## src/rtl/pattern_scan_pkg.sv

```systemverilog
// Shared types and default parameters for the pattern scan arbiter.
package pattern_scan_pkg;

   typedef enum logic [1:0] {
      IDLE  = 2'd0,
      SHIFT = 2'd1,
      RESP  = 2'd2
   } scan_state_e;

   localparam int unsigned WORD_W_DEF  = 8;
   localparam int unsigned PAT_W_DEF   = 4;
   localparam logic [3:0]  PATTERN_DEF = 4'b1011;
   localparam int unsigned CNT_W_DEF   = 4;

   // The count must hold the largest overlapping match total without wrapping.
   function automatic bit cnt_w_legal(input int unsigned cnt_w,
                                      input int unsigned word_w,
                                      input int unsigned pat_w);
      return (pat_w >= 32'd2) && (pat_w <= word_w) &&
             ((64'd1 << cnt_w) > 64'(word_w - pat_w + 32'd1));
   endfunction

endpackage

```

## src/rtl/pattern_match_core.sv

```systemverilog
// Serial matcher: keeps the last PAT_W-1 bits and flags when the incoming bit
// completes PATTERN (earliest bit in the pattern MSB).
module pattern_match_core
   import pattern_scan_pkg::*;
#(
   parameter int unsigned      PAT_W   = PAT_W_DEF,
   parameter logic [PAT_W-1:0] PATTERN = PATTERN_DEF
) (
   input  logic clk,
   input  logic rst_n,
   input  logic clr,
   input  logic shift_en,
   input  logic bit_in,
   output logic match
);

   localparam int unsigned SEEN_W = $clog2(PAT_W);

   logic [PAT_W-2:0]  hist_q, hist_d;
   logic [SEEN_W-1:0] seen_q, seen_d;
   logic [PAT_W-1:0]  window_s;
   logic              full_s;

   assign window_s = {hist_q, bit_in};
   assign full_s   = (seen_q == SEEN_W'(PAT_W - 1));

   // Window update and match compare; bits_seen saturates once a full pattern fits.
   always_comb begin
      hist_d = hist_q;
      seen_d = seen_q;
      match  = 1'b0;
      if (clr) begin
         hist_d = '0;
         seen_d = '0;
      end else if (shift_en) begin
         match  = (window_s == PATTERN) && full_s;
         hist_d = window_s[PAT_W-2:0];
         if (!full_s) begin
            seen_d = seen_q + SEEN_W'(1);
         end else begin
            seen_d = seen_q;
         end
      end else begin
         hist_d = hist_q;
         seen_d = seen_q;
      end
   end

   // Window state register.
   always_ff @(posedge clk) begin
      if (!rst_n) begin
         hist_q <= '0;
         seen_q <= '0;
      end else begin
         hist_q <= hist_d;
         seen_q <= seen_d;
      end
   end

endmodule

```

## src/rtl/pattern_scan_arbiter.sv

```systemverilog
// Round-robin front-end sharing one serial pattern matcher between two requesters.
// Define SCAN_LSB_FIRST_EN to shift words LSB first (default: MSB first).
module pattern_scan_arbiter
   import pattern_scan_pkg::*;
#(
   parameter int unsigned      WORD_W  = WORD_W_DEF,
   parameter int unsigned      PAT_W   = PAT_W_DEF,
   parameter logic [PAT_W-1:0] PATTERN = PATTERN_DEF,
   parameter int unsigned      CNT_W   = CNT_W_DEF
) (
   input  logic              clk,
   input  logic              rst_n,
   input  logic [1:0]        req_valid,
   input  logic [WORD_W-1:0] req_data0,
   input  logic [WORD_W-1:0] req_data1,
   output logic [1:0]        req_ready,
   output logic              rsp_valid,
   input  logic              rsp_ready,
   output logic              rsp_id,
   output logic [WORD_W-1:0] rsp_data,
   output logic [CNT_W-1:0]  rsp_count,
   output logic              busy,
   output logic              bit_out,
   output logic              hit
);

   localparam int unsigned BC_W = $clog2(WORD_W);

   if (!cnt_w_legal(CNT_W, WORD_W, PAT_W)) begin : g_bad_cfg
      $error("pattern_scan_arbiter: illegal PAT_W/CNT_W for WORD_W");
   end

   scan_state_e       state_q, state_d;
   logic              last_q, last_d;
   logic [WORD_W-1:0] sreg_q, sreg_d;
   logic [WORD_W-1:0] data_q, data_d;
   logic              id_q, id_d;
   logic [CNT_W-1:0]  count_q, count_d;
   logic [BC_W-1:0]   bcnt_q, bcnt_d;
   logic              bit_out_q, bit_out_d;
   logic              hit_q;

   logic [1:0]        rr_grant_s, grant_s;
   logic              clr_s, shift_s, match_s, scan_bit_s;
   logic [WORD_W-1:0] sreg_shift_s;

`ifdef SCAN_LSB_FIRST_EN
   assign scan_bit_s   = sreg_q[0];
   assign sreg_shift_s = {1'b0, sreg_q[WORD_W-1:1]};
`else
   assign scan_bit_s   = sreg_q[WORD_W-1];
   assign sreg_shift_s = {sreg_q[WORD_W-2:0], 1'b0};
`endif

   // With both valid, the requester that was not served last wins.
   assign rr_grant_s[0] = req_valid[0] & (~req_valid[1] | last_q);
   assign rr_grant_s[1] = req_valid[1] & (~req_valid[0] | ~last_q);

   pattern_match_core #(
      .PAT_W   (PAT_W),
      .PATTERN (PATTERN)
   ) u_core (
      .clk      (clk),
      .rst_n    (rst_n),
      .clr      (clr_s),
      .shift_en (shift_s),
      .bit_in   (scan_bit_s),
      .match    (match_s)
   );

   // FSM next state, datapath capture and shift sequencing.
   always_comb begin
      state_d   = state_q;
      last_d    = last_q;
      sreg_d    = sreg_q;
      data_d    = data_q;
      id_d      = id_q;
      count_d   = count_q;
      bcnt_d    = bcnt_q;
      bit_out_d = bit_out_q;
      grant_s   = 2'b00;
      clr_s     = 1'b0;
      shift_s   = 1'b0;
      case (state_q)
         IDLE: begin
            grant_s = rr_grant_s;
            if (|grant_s) begin
               clr_s   = 1'b1;
               id_d    = grant_s[1];
               data_d  = grant_s[1] ? req_data1 : req_data0;
               sreg_d  = grant_s[1] ? req_data1 : req_data0;
               count_d = '0;
               bcnt_d  = '0;
               state_d = SHIFT;
            end else begin
               state_d = IDLE;
            end
         end
         SHIFT: begin
            shift_s   = 1'b1;
            sreg_d    = sreg_shift_s;
            bit_out_d = scan_bit_s;
            count_d   = count_q + CNT_W'(match_s);
            if (bcnt_q == BC_W'(WORD_W - 1)) begin
               bcnt_d  = '0;
               state_d = RESP;
            end else begin
               bcnt_d  = bcnt_q + BC_W'(1);
               state_d = SHIFT;
            end
         end
         RESP: begin
            if (rsp_ready) begin
               last_d  = id_q;
               state_d = IDLE;
            end else begin
               state_d = RESP;
            end
         end
         default: begin
            state_d = IDLE;
         end
      endcase
   end

   // State and datapath registers; reset aborts any transaction in flight.
   always_ff @(posedge clk) begin
      if (!rst_n) begin
         state_q   <= IDLE;
         last_q    <= 1'b1;
         sreg_q    <= '0;
         data_q    <= '0;
         id_q      <= 1'b0;
         count_q   <= '0;
         bcnt_q    <= '0;
         bit_out_q <= 1'b0;
         hit_q     <= 1'b0;
      end else begin
         state_q   <= state_d;
         last_q    <= last_d;
         sreg_q    <= sreg_d;
         data_q    <= data_d;
         id_q      <= id_d;
         count_q   <= count_d;
         bcnt_q    <= bcnt_d;
         bit_out_q <= bit_out_d;
         hit_q     <= match_s;
      end
   end

   assign req_ready = grant_s & {2{rst_n}};
   assign rsp_valid = (state_q == RESP);
   assign busy      = (state_q != IDLE);
   assign rsp_id    = id_q;
   assign rsp_data  = data_q;
   assign rsp_count = count_q;
   assign bit_out   = bit_out_q;
   assign hit       = hit_q;

endmodule

```

## config.mk

```make
export PLATFORM = asap7
export DESIGN_NAME = pattern_scan_arbiter
export DESIGN_NICKNAME = d
export VERILOG_FILES = /design/src/rtl/pattern_scan_pkg.sv /design/src/rtl/pattern_match_core.sv /design/src/rtl/pattern_scan_arbiter.sv
export SDC_FILE = /design/constraint.sdc
export NUM_CORES = 1
export LEC_CHECK = 0
export BUFFER_PORTS_ARGS = -buffer_cell BUFx4_ASAP7_75t_R
export CAP_MARGIN = 20
export CORE_ASPECT_RATIO = 1.4
export CORE_MARGIN = 1.2
export CORE_UTILIZATION = 35
export CORNER = BC
export CTS_CLUSTER_SIZE = 14
export DETAILED_ROUTE_END_ITERATION = 10
export PLACE_DENSITY_LB_ADDON = 0.1
export SYNTH_ARGS = -nofsm -noshare
export SYNTH_HDL_FRONTEND = slang
export SYNTH_HIERARCHICAL = 1
export SYNTH_MINIMUM_KEEP_SIZE = 0
export SYNTH_SLANG_ARGS = --single-unit
```

## constraint.sdc

```tcl
# times in ps, capacitances in fF
create_clock -name clk -period 650 [get_ports clk]
set_input_delay 0 -clock clk [delete_from_list [all_inputs] [get_ports clk]]
set_output_delay 0 -clock clk [all_outputs]
set_load 2 [all_outputs]
```

==> results of run 1 <==
## synth_stat cells (2+ instances only)
| master | number |
|---|---|
| BUFx2 | 6 |
| OR2x2 | 2 |
| OA21x2 | 19 |
| OAI21x1 | 4 |
| AND3x1 | 6 |
| DFFHQNx1 | 34 |
| BUFx6f | 2 |
| OAI22x1 | 6 |
| INVx1 | 30 |
| AO222x2 | 2 |
| OR3x1 | 7 |
| NOR2x1 | 3 |
| NAND2x1 | 7 |
| AO21x1 | 15 |
| OA211x2 | 16 |
| AND4x1 | 5 |
| AO22x1 | 6 |
| AND2x2 | 9 |
## final cells by class
cell class	instances	area [um^2]	area share (%)
Inverter	34	1.72	5.47
Clock inverter	2	0.146	0.464
Tap cell	72	2.10	6.68
Multi-Input combinational cell	114	12.1	38.4
Clock buffer	6	0.481	1.53
Sequential cell	34	9.91	31.5
Timing Repair Buffer	53	5.00	15.9
## per-stage QoR
step	power, mW	hold slack [ps]	setup WS, ps	area (um^2)
after floorplan	0.114	2.03	416	24.5
after global placement	0.124	28.0	368	29.8
after detailed placement	0.124	28.0	364	29.8
after CTS	0.168	6.04	370	31.4
after global routing	0.173	5.36	358	31.4
final	0.167	6.68	370	31.4
## worst max path at each step
| stage | startpoint | endpoint | cells after the start |
|---|---|---|---|
| final | state_q[1] | rsp_count[3] | 9 |
| after global routing | state_q[1] | rsp_count[3] | 9 |
| after CTS | state_q[1] | rsp_count[3] | 9 |
| after detailed placement | state_q[1] | rsp_count[3] | 9 |
| after global placement | state_q[1] | rsp_count[3] | 9 |
| after floorplan | state_q[0] | rsp_count[3] | 10 |
## worst max-delay path, delay by kind of cell (launching register included)
| kind | cells | cell delay [ps] |
|---|---|---|
| simple gates | 4 | 123 |
| flops | 1 | 66 |
| buf+inv | 3 | 45 |
| compound gates | 2 | 44 |
## placed cells by master, fill, tap and decap left out, types with 4 or more instances in the layout
| cell type | count |
|---|---|
| AND4x1 | 5 |
| AO21x1 | 15 |
| OA211x2 | 16 |
| INVx1 | 30 |
| BUFx4 | 39 |
| DFFHQNx1 | 34 |
| OAI21x1 | 4 |
| OR3x1 | 7 |
| AO22x1 | 6 |
| AND2x2 | 9 |
| BUFx2 | 19 |
| NAND2x1 | 7 |
| AND3x1 | 6 |
| OA21x2 | 19 |
| OAI22x1 | 6 |
## report_power, final
part           switching (mW)  internal [mW]  leakage (nW)
clock network          0.0284         0.0157         0.402
registers             0.00316         0.0839          5.49
logic                  0.0161         0.0197          13.0
## per-layer routing
metal	GRT usage, %	routed length [um]	up-vias
M4	2.59	41	16
M1	-	-	768
M7	0	0	-
M5	1.98	17	0
M2	11.6	194	976
M6	0	0	0
M3	12.9	282	83
## registers in the layout (all words and copies together), names as in the netlist
name           count
rsp_count          4
last_q             1
u_core/seen_q      2
rsp_id             1
hit                1
bit_out            1
u_core/hist_q      3
rsp_data           8
state_q            2
sreg_q             8
bcnt_q             3
## logic make-up after synthesis
family,after synthesis
DFF,34
and+or+nand+nor,42
AOI/OAI and AO/OA,72
buffers and inverters,43
## repair_timing
item,CTS,global route
hold buffers,14,0
endpoints found under the setup margin,0,0
endpoints found under the hold margin,22,0
==> metrics.yaml, run 1 <==
cts_tree: "done"
cts_buffers: 5
grt_max_degree: 35
max_stage_delay_ps: 66
cts_setup_buffers: 0
synth_nets: 212
slew_violations: 0
cts_resized: 0
reg2reg_to: "rsp_count[3]"
synthCells: 191
finalSetupViolations: 0
crit_top_cell: "INVx1"
start_kind: "flop"
fmax_ghz: 3.58
clock_sinks: 34
die_w_um: 9.47
rsz0062_at_grt: "false"
reg2reg_from: "state_q[1]"
final.setup.tns_ps: 0
r2r_slack_ps: 370
fillCellCount: 388
worstPathCellList: "AND2x4 > NAND2x1 > INVx2 > INVx1 > AND4x1 > INVx1 > OR3x1 > OA211x2 > OA31x2"
power_density_nw_per_um2: 5310
core_area_um2: 68.2
num_rows: 36
n_antenna_cell: 0
holdCritPathClass: "input pin to flop"
area.growth.synth_to_final_pct: 28.2
drc: 0
synth-async-reset-ratio_pct: 0
ios: 40
vias: 1843
hold_path.startpoint: "req_data0[0]"
synth.distinct_cells: 30
ys_seq_area_share_pct: 40.4
synth-simple-area-share_pct: 15.8
yosysTopAreaCellShare_pct: 40.4
status: "complete, no violations"
cp_data_arrival_time_ps: 320
die_area_um2: 117
end_kind: "flop"
period_share_pct: 43.0
drt_iter0_drc: 47
synth_comb_area_leader: "compound AO/OA/AOI/OAI gates"
synth_seq_cells: 34
ys.flop_type: "DFFHQNx1"
clock_latency_ps: 39
criticalPathCategory: "flop to flop"
gp_congestion: 0.515
min_path_cells: 4
maxSlewHeadroom_pct: 78.1
cts.clk_slew.worst_paths_ps: 26
ff2ff_path_depth: 9
wl_per_cell_um: 1.70
drtPass1Iterations: 2
port-buffer-count: 39
dp.cells: 293
crit_fanout: 11
initial_core_util_pct: 35.9
grt_pass1_wl_um: 886
synth_warnings: 33
place_hpwl_um: 419
synthXorXnorAreaFrac_pct: 0
fin_crit_ps: 280
syn_avg_cell_area_um2: 0.128
hold_violations: 0
synth.cell_area_um2: 24.5
synth_top_cell_by_area: "DFFHQNx1"
root_buffer: "BUFx2"
synth_compound_area_share_pct: 33.4
cap_violations: 0
p_leak_nw: 18.9
clock_tree.buffer_depth: 2
postRouteAntennaNets: 0
netlist_top_cells_area: "DFFHQNx1 40%, OA21x2 7.9%, OA211x2 7.6%"
drive_above_1_share_pct: 48.1
grt_overflow: 0
synth_fa_ha_area_share_pct: 0
final_core_utilization_pct: 46.1
final_nets: 263
via_per_inst: 5.85
grt_pass1_vias: 1862
worst_pin_slew_ps: 70.2
fin_skew_ps: 3.49
ir_drop_uv: 1420
fp.dieH_um: 12.3
crit_path_top_delay_cell: "DFFHQNx1"
grt_use_total_pct: 6.01
final-instance-count-excl-fill: 315
htreeDepth: 2
hold_end: "sreg_q[0]"
wl_um: 535
cp.required_ps: 690
No activity file was read; power rests on OpenSTA's default activity.
==> inputs of run 2 (changes only) <==
--- a/config.mk
+++ b/config.mk
@@ -5,6 +5,7 @@
 export SDC_FILE = /design/constraint.sdc
 export NUM_CORES = 1
 export LEC_CHECK = 0
+export ABC_AREA = 1
 export BUFFER_PORTS_ARGS = -buffer_cell BUFx4_ASAP7_75t_R
 export CAP_MARGIN = 20
 export CORE_ASPECT_RATIO = 1.4
==> constraint.sdc (replaced) <==
# times in ps, capacitances in fF
create_clock -name clk -period 240 [get_ports clk]
set_input_delay 0 -clock clk [delete_from_list [all_inputs] [get_ports clk]]
set_output_delay 0 -clock clk [all_outputs]
set_load 2 [all_outputs]
==> run 2 against run 1 <==
Compared with the run above: non-clock buffer count is 11 higher; flip-flop and latch count stayed put; sequential share of layout area decreased by 4.4 points; combinational power grew to 3.0 times the previous value; wire length down 6.7%; final cell count increased by 23%; via count rose by 4.6%; worst setup slack got worse by 340 ps; die area is 12% higher; largest cell class unchanged; largest power group unchanged.
==> metrics.yaml, run 2 <==
status: "complete, no violations"
p_leak_nw: 21.4
via_per_inst: 4.99
multiInputGateArea_um2: 15.2
drt_iter0_drc: 5
final.setup.tns_ps: 0
place_hpwl_um: 416
gp_congestion: 0.523
place_ws_ps: 26.2
rsz0062_at_grt: "false"
synth_seq_cells: 34
clock_sinks: 34
design_area_um2: 36.6
swShare_pct: 29.1
seqPwrFrac_pct: 47.8
synth_warnings: 33
die_area_um2: 131
min_path_cells: 4
cts_resized: 0
fillCellCount: 438
crit_fanout: 6
cts_tree: "done"
ys.flop_type: "DFFHQNx1"
cts.clk_slew.worst_paths_ps: 26
core_area_um2: 77.6
synth_commonest_cells: "54 x INVx1, 38 x AOI21x1, 34 x DFFHQNx1, 34 x NOR2x1, 28 x NAND2x1"
final_common_cell: "INVx1"
wl_um: 499
final_nets: 330
synth.cell_area_um2: 28.4
root_buffer: "BUFx2"
cts_buffers: 5
n_antenna_cell: 0
holdCritPathClass: "input pin to flop"
p_int_mw: 0.344
synth-async-reset-ratio_pct: 0
power_density_nw_per_um2: 13200
yosysTopAreaCellShare_pct: 34.9
synth_comb_area_leader: "simple AND/OR/NAND/NOR gates"
syn_avg_cell_area_um2: 0.116
hold_buffers: 20
htreeDepth: 2
power_switching_mw: 0.141
grt_max_degree: 15
ir_drop_uv: 3240
criticalPathCategory: "flop to flop"
vias: 1927
dpl-instance-area_um2: 34.3
grt_overflow: 0
grt_pass1_wl_um: 889
synthMostInstantiatedCell: "INVx1"
drc: 0
ios: 40
synth_top_cell_by_area: "DFFHQNx1"
period_share_pct: 88.5
finalSetupViolations: 0
cp_data_arrival_time_ps: 242
synthXorXnorAreaFrac_pct: 0
clock_tree.buffer_depth: 2
fin_crit_ps: 212
slew_violations: 0
final-instance-count-excl-fill: 386
hold_violations: 0
layout_common_cells: "54 x INVx1, 39 x BUFx4, 38 x AOI21x1, 34 x NOR2x1, 34 x DFFHQNx1"
postRouteAntennaNets: 0
r2r_slack_ps: 28
synth_fa_ha_area_share_pct: 0
synth_nets: 266
synthCells: 245
worst_pin_slew_ps: 85.7
power_frac_comb_pct: 22.0
clkPwrFrac_pct: 30.1
drive_above_1_share_pct: 31.9
start_kind: "flop"
synth_compound_area_share_pct: 25.1
die_w_um: 10.0
initial_core_util_pct: 36.6
grt_pass1_vias: 1999
wl_per_cell_um: 1.29
cap_violations: 0
maxSlewHeadroom_pct: 73.2
grt_use_total_pct: 5.27
port-buffer-count: 39
fmax_ghz: 4.71
sequential_cell_area_um2: 9.91
ff2ff_path_depth: 12
clock_latency_ps: 39
fp.dieH_um: 13.1
num_rows: 38
fin_skew_ps: 4.40
drtPass1Iterations: 2
worst_slack_ps: 27.7
area.growth.synth_to_final_pct: 28.7
netlist_top_cells_area: "DFFHQNx1 35%, AOI21x1 16%, NOR2x1 10%"
whs_ps: 2.85
cp.required_ps: 269
end_kind: "flop"
synth.distinct_cells: 24
synth-simple-area-share_pct: 28.3
ys_seq_area_share_pct: 34.9
dp.cells: 358
cts_setup_buffers: 0
run 2: cell types whose count changed after synthesis, moves of 6 or more:
cell	delta
AND2x2	-6
AO21x1	-13
AO22x1	-6
AOI21x1	+37
INVx1	+24
NAND2x1	+21
NOR2x1	+31
OA211x2	-15
OA21x2	-9
OAI21x1	+8
OAI22x1	-6
OR3x1	-6
run 2: worst paths after layout:
check,to,from
worst max-delay path,rsp_count[3],state_q[0]
worst min-delay path,bit_out,rst_n
worst max register to register,rsp_count[3],state_q[0]
worst min register to register,u_core/seen_q[1],u_core/seen_q[1]
run 2: power groups by stage:
stage / Combinational [mW] / Clock (mW) / Sequential, mW
after detailed placement: 0.100 / 0 / 0.240
after global routing: 0.113 / 0.155 / 0.233
after CTS: 0.108 / 0.148 / 0.232
after global placement: 0.100 / 0 / 0.240
final: 0.107 / 0.146 / 0.232
after floorplan: 0.0729 / 0 / 0.240
run 2: layer usage:
metal	wire (um)	global-route usage (%)	up-vias
M7	0	0	-
M3	254	11.3	59
M2	193	10.1	978
M1	-	-	872
M5	20	2.12	0
M6	0	0	0
M4	31	2.00	18
run 2: worst max-delay path, stage by stage (launching register included):
cell	delay, ps
DFFHQNx1	58
NAND2x2	17
NOR2x2	11
NOR2x1	10
NAND2x1	13
NOR2x1	12
INVx1	10
NOR2x1	16
NAND2x1	17
NAND2x1	13
NAND2x1	9
INVx1	8
NOR2x1	8
run 2: through the flow:
step | total power, mW | utilization (%)
after floorplan | 0.313 | -
after global placement | 0.340 | 44.3
after detailed placement | 0.341 | 44.3
after CTS | 0.489 | 47.2
after global routing | 0.501 | 47.2
final | 0.485 | 47.2
run 2: cell type report:
class	instances	area share [%]
multi-input cells	147	41.5
repair buffers	64	16.1
well taps	76	6.06
clock buffers	8	2.15
inverters	57	7.09
flip-flops and latches	34	27.1
run 2: cells by family (layout without fill, tap and decap cells):
kind of cell | after synthesis | after routing
compound gates | 63 | 63
flops | 34 | 34
buf+inv | 64 | 129
simple gates | 84 | 84
==> inputs of run 3 (changes only) <==
--- a/config.mk
+++ b/config.mk
@@ -10,7 +10,7 @@
 export CAP_MARGIN = 20
 export CORE_ASPECT_RATIO = 1.4
 export CORE_MARGIN = 1.2
-export CORE_UTILIZATION = 35
+export CORE_UTILIZATION = 50
 export CORNER = BC
 export CTS_CLUSTER_SIZE = 14
 export DETAILED_ROUTE_END_ITERATION = 10
==> run 3 against run 2 <==
Compared with the run above: utilization rose by 19 points; via count is 1.3% higher; final cell count down 3.1%; critical endpoint unchanged; largest power group unchanged.
==> metrics.yaml, run 3 (synthesized netlist as in run 2, its figures left out) <==
drtPass1Iterations: 2
fin_skew_ps: 2.80
end_kind: "flop"
clock_latency_ps: 37
worst_pin_slew_ps: 82.4
core_area_um2: 54.6
drt_iter0_drc: 21
cts.clk_slew.worst_paths_ps: 24
place_ws_ps: 25.9
drive_above_1_share_pct: 31.9
area.growth.synth_to_final_pct: 27.7
holdCritPathClass: "input pin to flop"
clock_sinks: 34
worst_slack_ps: 29.3
gp_congestion: 0.487
p_int_mw: 0.344
clock_tree.buffer_depth: 2
num_rows: 32
startpoint: "state_q[0]"
wl_um: 482
postRouteAntennaNets: 0
dp.cells: 346
layout_common_cells: "54 x INVx1, 39 x BUFx4, 38 x AOI21x1, 34 x NOR2x1, 34 x DFFHQNx1"
cts_setup_buffers: 0
final_nets: 330
drc: 0
cap_violations: 0
n_antenna_cell: 0
fillCellCount: 298
r2r_slack_ps: 29
maxSlewHeadroom_pct: 74.3
hold_violations: 0
final.setup.tns_ps: 0
cts_resized: 0
cp.required_ps: 270
fmax_ghz: 4.75
start_kind: "flop"
grt_pass1_vias: 1945
ir_drop_uv: 2600
power_mw: 0.483
reg2reg_to: "rsp_count[3]"
power_frac_comb_pct: 22.2
max_stage_delay_ps: 57
grt_use_total_pct: 6.57
cp_data_arrival_time_ps: 241
hold_path.startpoint: "req_valid[0]"
port-buffer-count: 39
worstPathCellList: "NAND2x2 > NOR2x2 > NOR2x1 > NAND2x1 > NOR2x1 > INVx1 > NOR2x1 > NAND2x1 > NAND2x1 > NAND2x1 > INVx1 > NOR2x1"
reg2reg_from: "state_q[0]"
crit_path_top_delay_cell: "DFFHQNx1"
grt_max_degree: 14
swShare_pct: 28.8
ff2ff_path_depth: 12
hold_end: "rsp_id"
initial_core_util_pct: 52.1
rsz0062_at_grt: "false"
slew_violations: 0
grt_pass1_wl_um: 833
seqPwrFrac_pct: 48.0
min_path_cells: 4
power_density_nw_per_um2: 13300
fp.dieH_um: 11.3
cts_tree: "done"
status: "complete, no violations"
cts_buffers: 5
htreeDepth: 2
wl_per_cell_um: 1.29
period_share_pct: 87.8
p_leak_nw: 21.5
finalSetupViolations: 0
final_common_cell: "INVx1"
hold_buffers: 20
vias: 1953
criticalPathCategory: "flop to flop"
clkPwrFrac_pct: 29.8
crit_fanout: 6
grt_overflow: 0
final-instance-count-excl-fill: 374
die_area_um2: 99.3
root_buffer: "BUFx2"
power_switching_mw: 0.139
via_per_inst: 5.22
fin_crit_ps: 211
die_w_um: 8.77
ios: 40
place_hpwl_um: 393
## run 3: layout make-up
class	instances	area (um^2)	share of cell area [%]
clock buffers	8	0.787	2.17
flip-flops and latches	34	9.91	27.3
multi-input cells	147	15.2	41.9
well taps	64	1.87	5.14
inverters	57	2.60	7.15
repair buffers	64	5.93	16.4
## run 3: routing by layer
metal	GRT usage [%]	routed length [um]
M5	2.21	18
M7	0	0
M4	3.38	42
M3	14.6	254
M2	11.7	167
M6	0	0
## run 3: critical path: cells and delay by family (launching register included)
kind	cells	cell delay, ps
flops	1	57
buf+inv	2	17
simple gates	10	126
## run 3: metrics by stage
step	area (um^2)	hold WS [ps]	util, %
CTS	36.3	2.59	66.5
detailed placement	34.0	25.2	62.4
global route	36.3	2.14	66.5
global placement	34.0	24.4	62.4
floorplan	28.4	15.3	-
finish	36.3	3.54	66.5
## run 3: how the worst max path moves through the flow
stage                         to  slack, ps  cells after the start
floorplan           rsp_count[3]          9                     12
global placement    rsp_count[3]         30                     12
detailed placement  rsp_count[3]         26                     12
CTS                 rsp_count[3]         28                     12
global route        rsp_count[3]         17                     12
finish              rsp_count[3]         29                     12
## run 3: power by group through the flow
stage | logic (mW) | clock network (mW) | registers [mW]
floorplan | 0.0729 | 0 | 0.240
finish | 0.107 | 0.144 | 0.232
CTS | 0.108 | 0.146 | 0.232
detailed placement | 0.0997 | 0 | 0.241
global placement | 0.0994 | 0 | 0.240
global route | 0.113 | 0.153 | 0.233
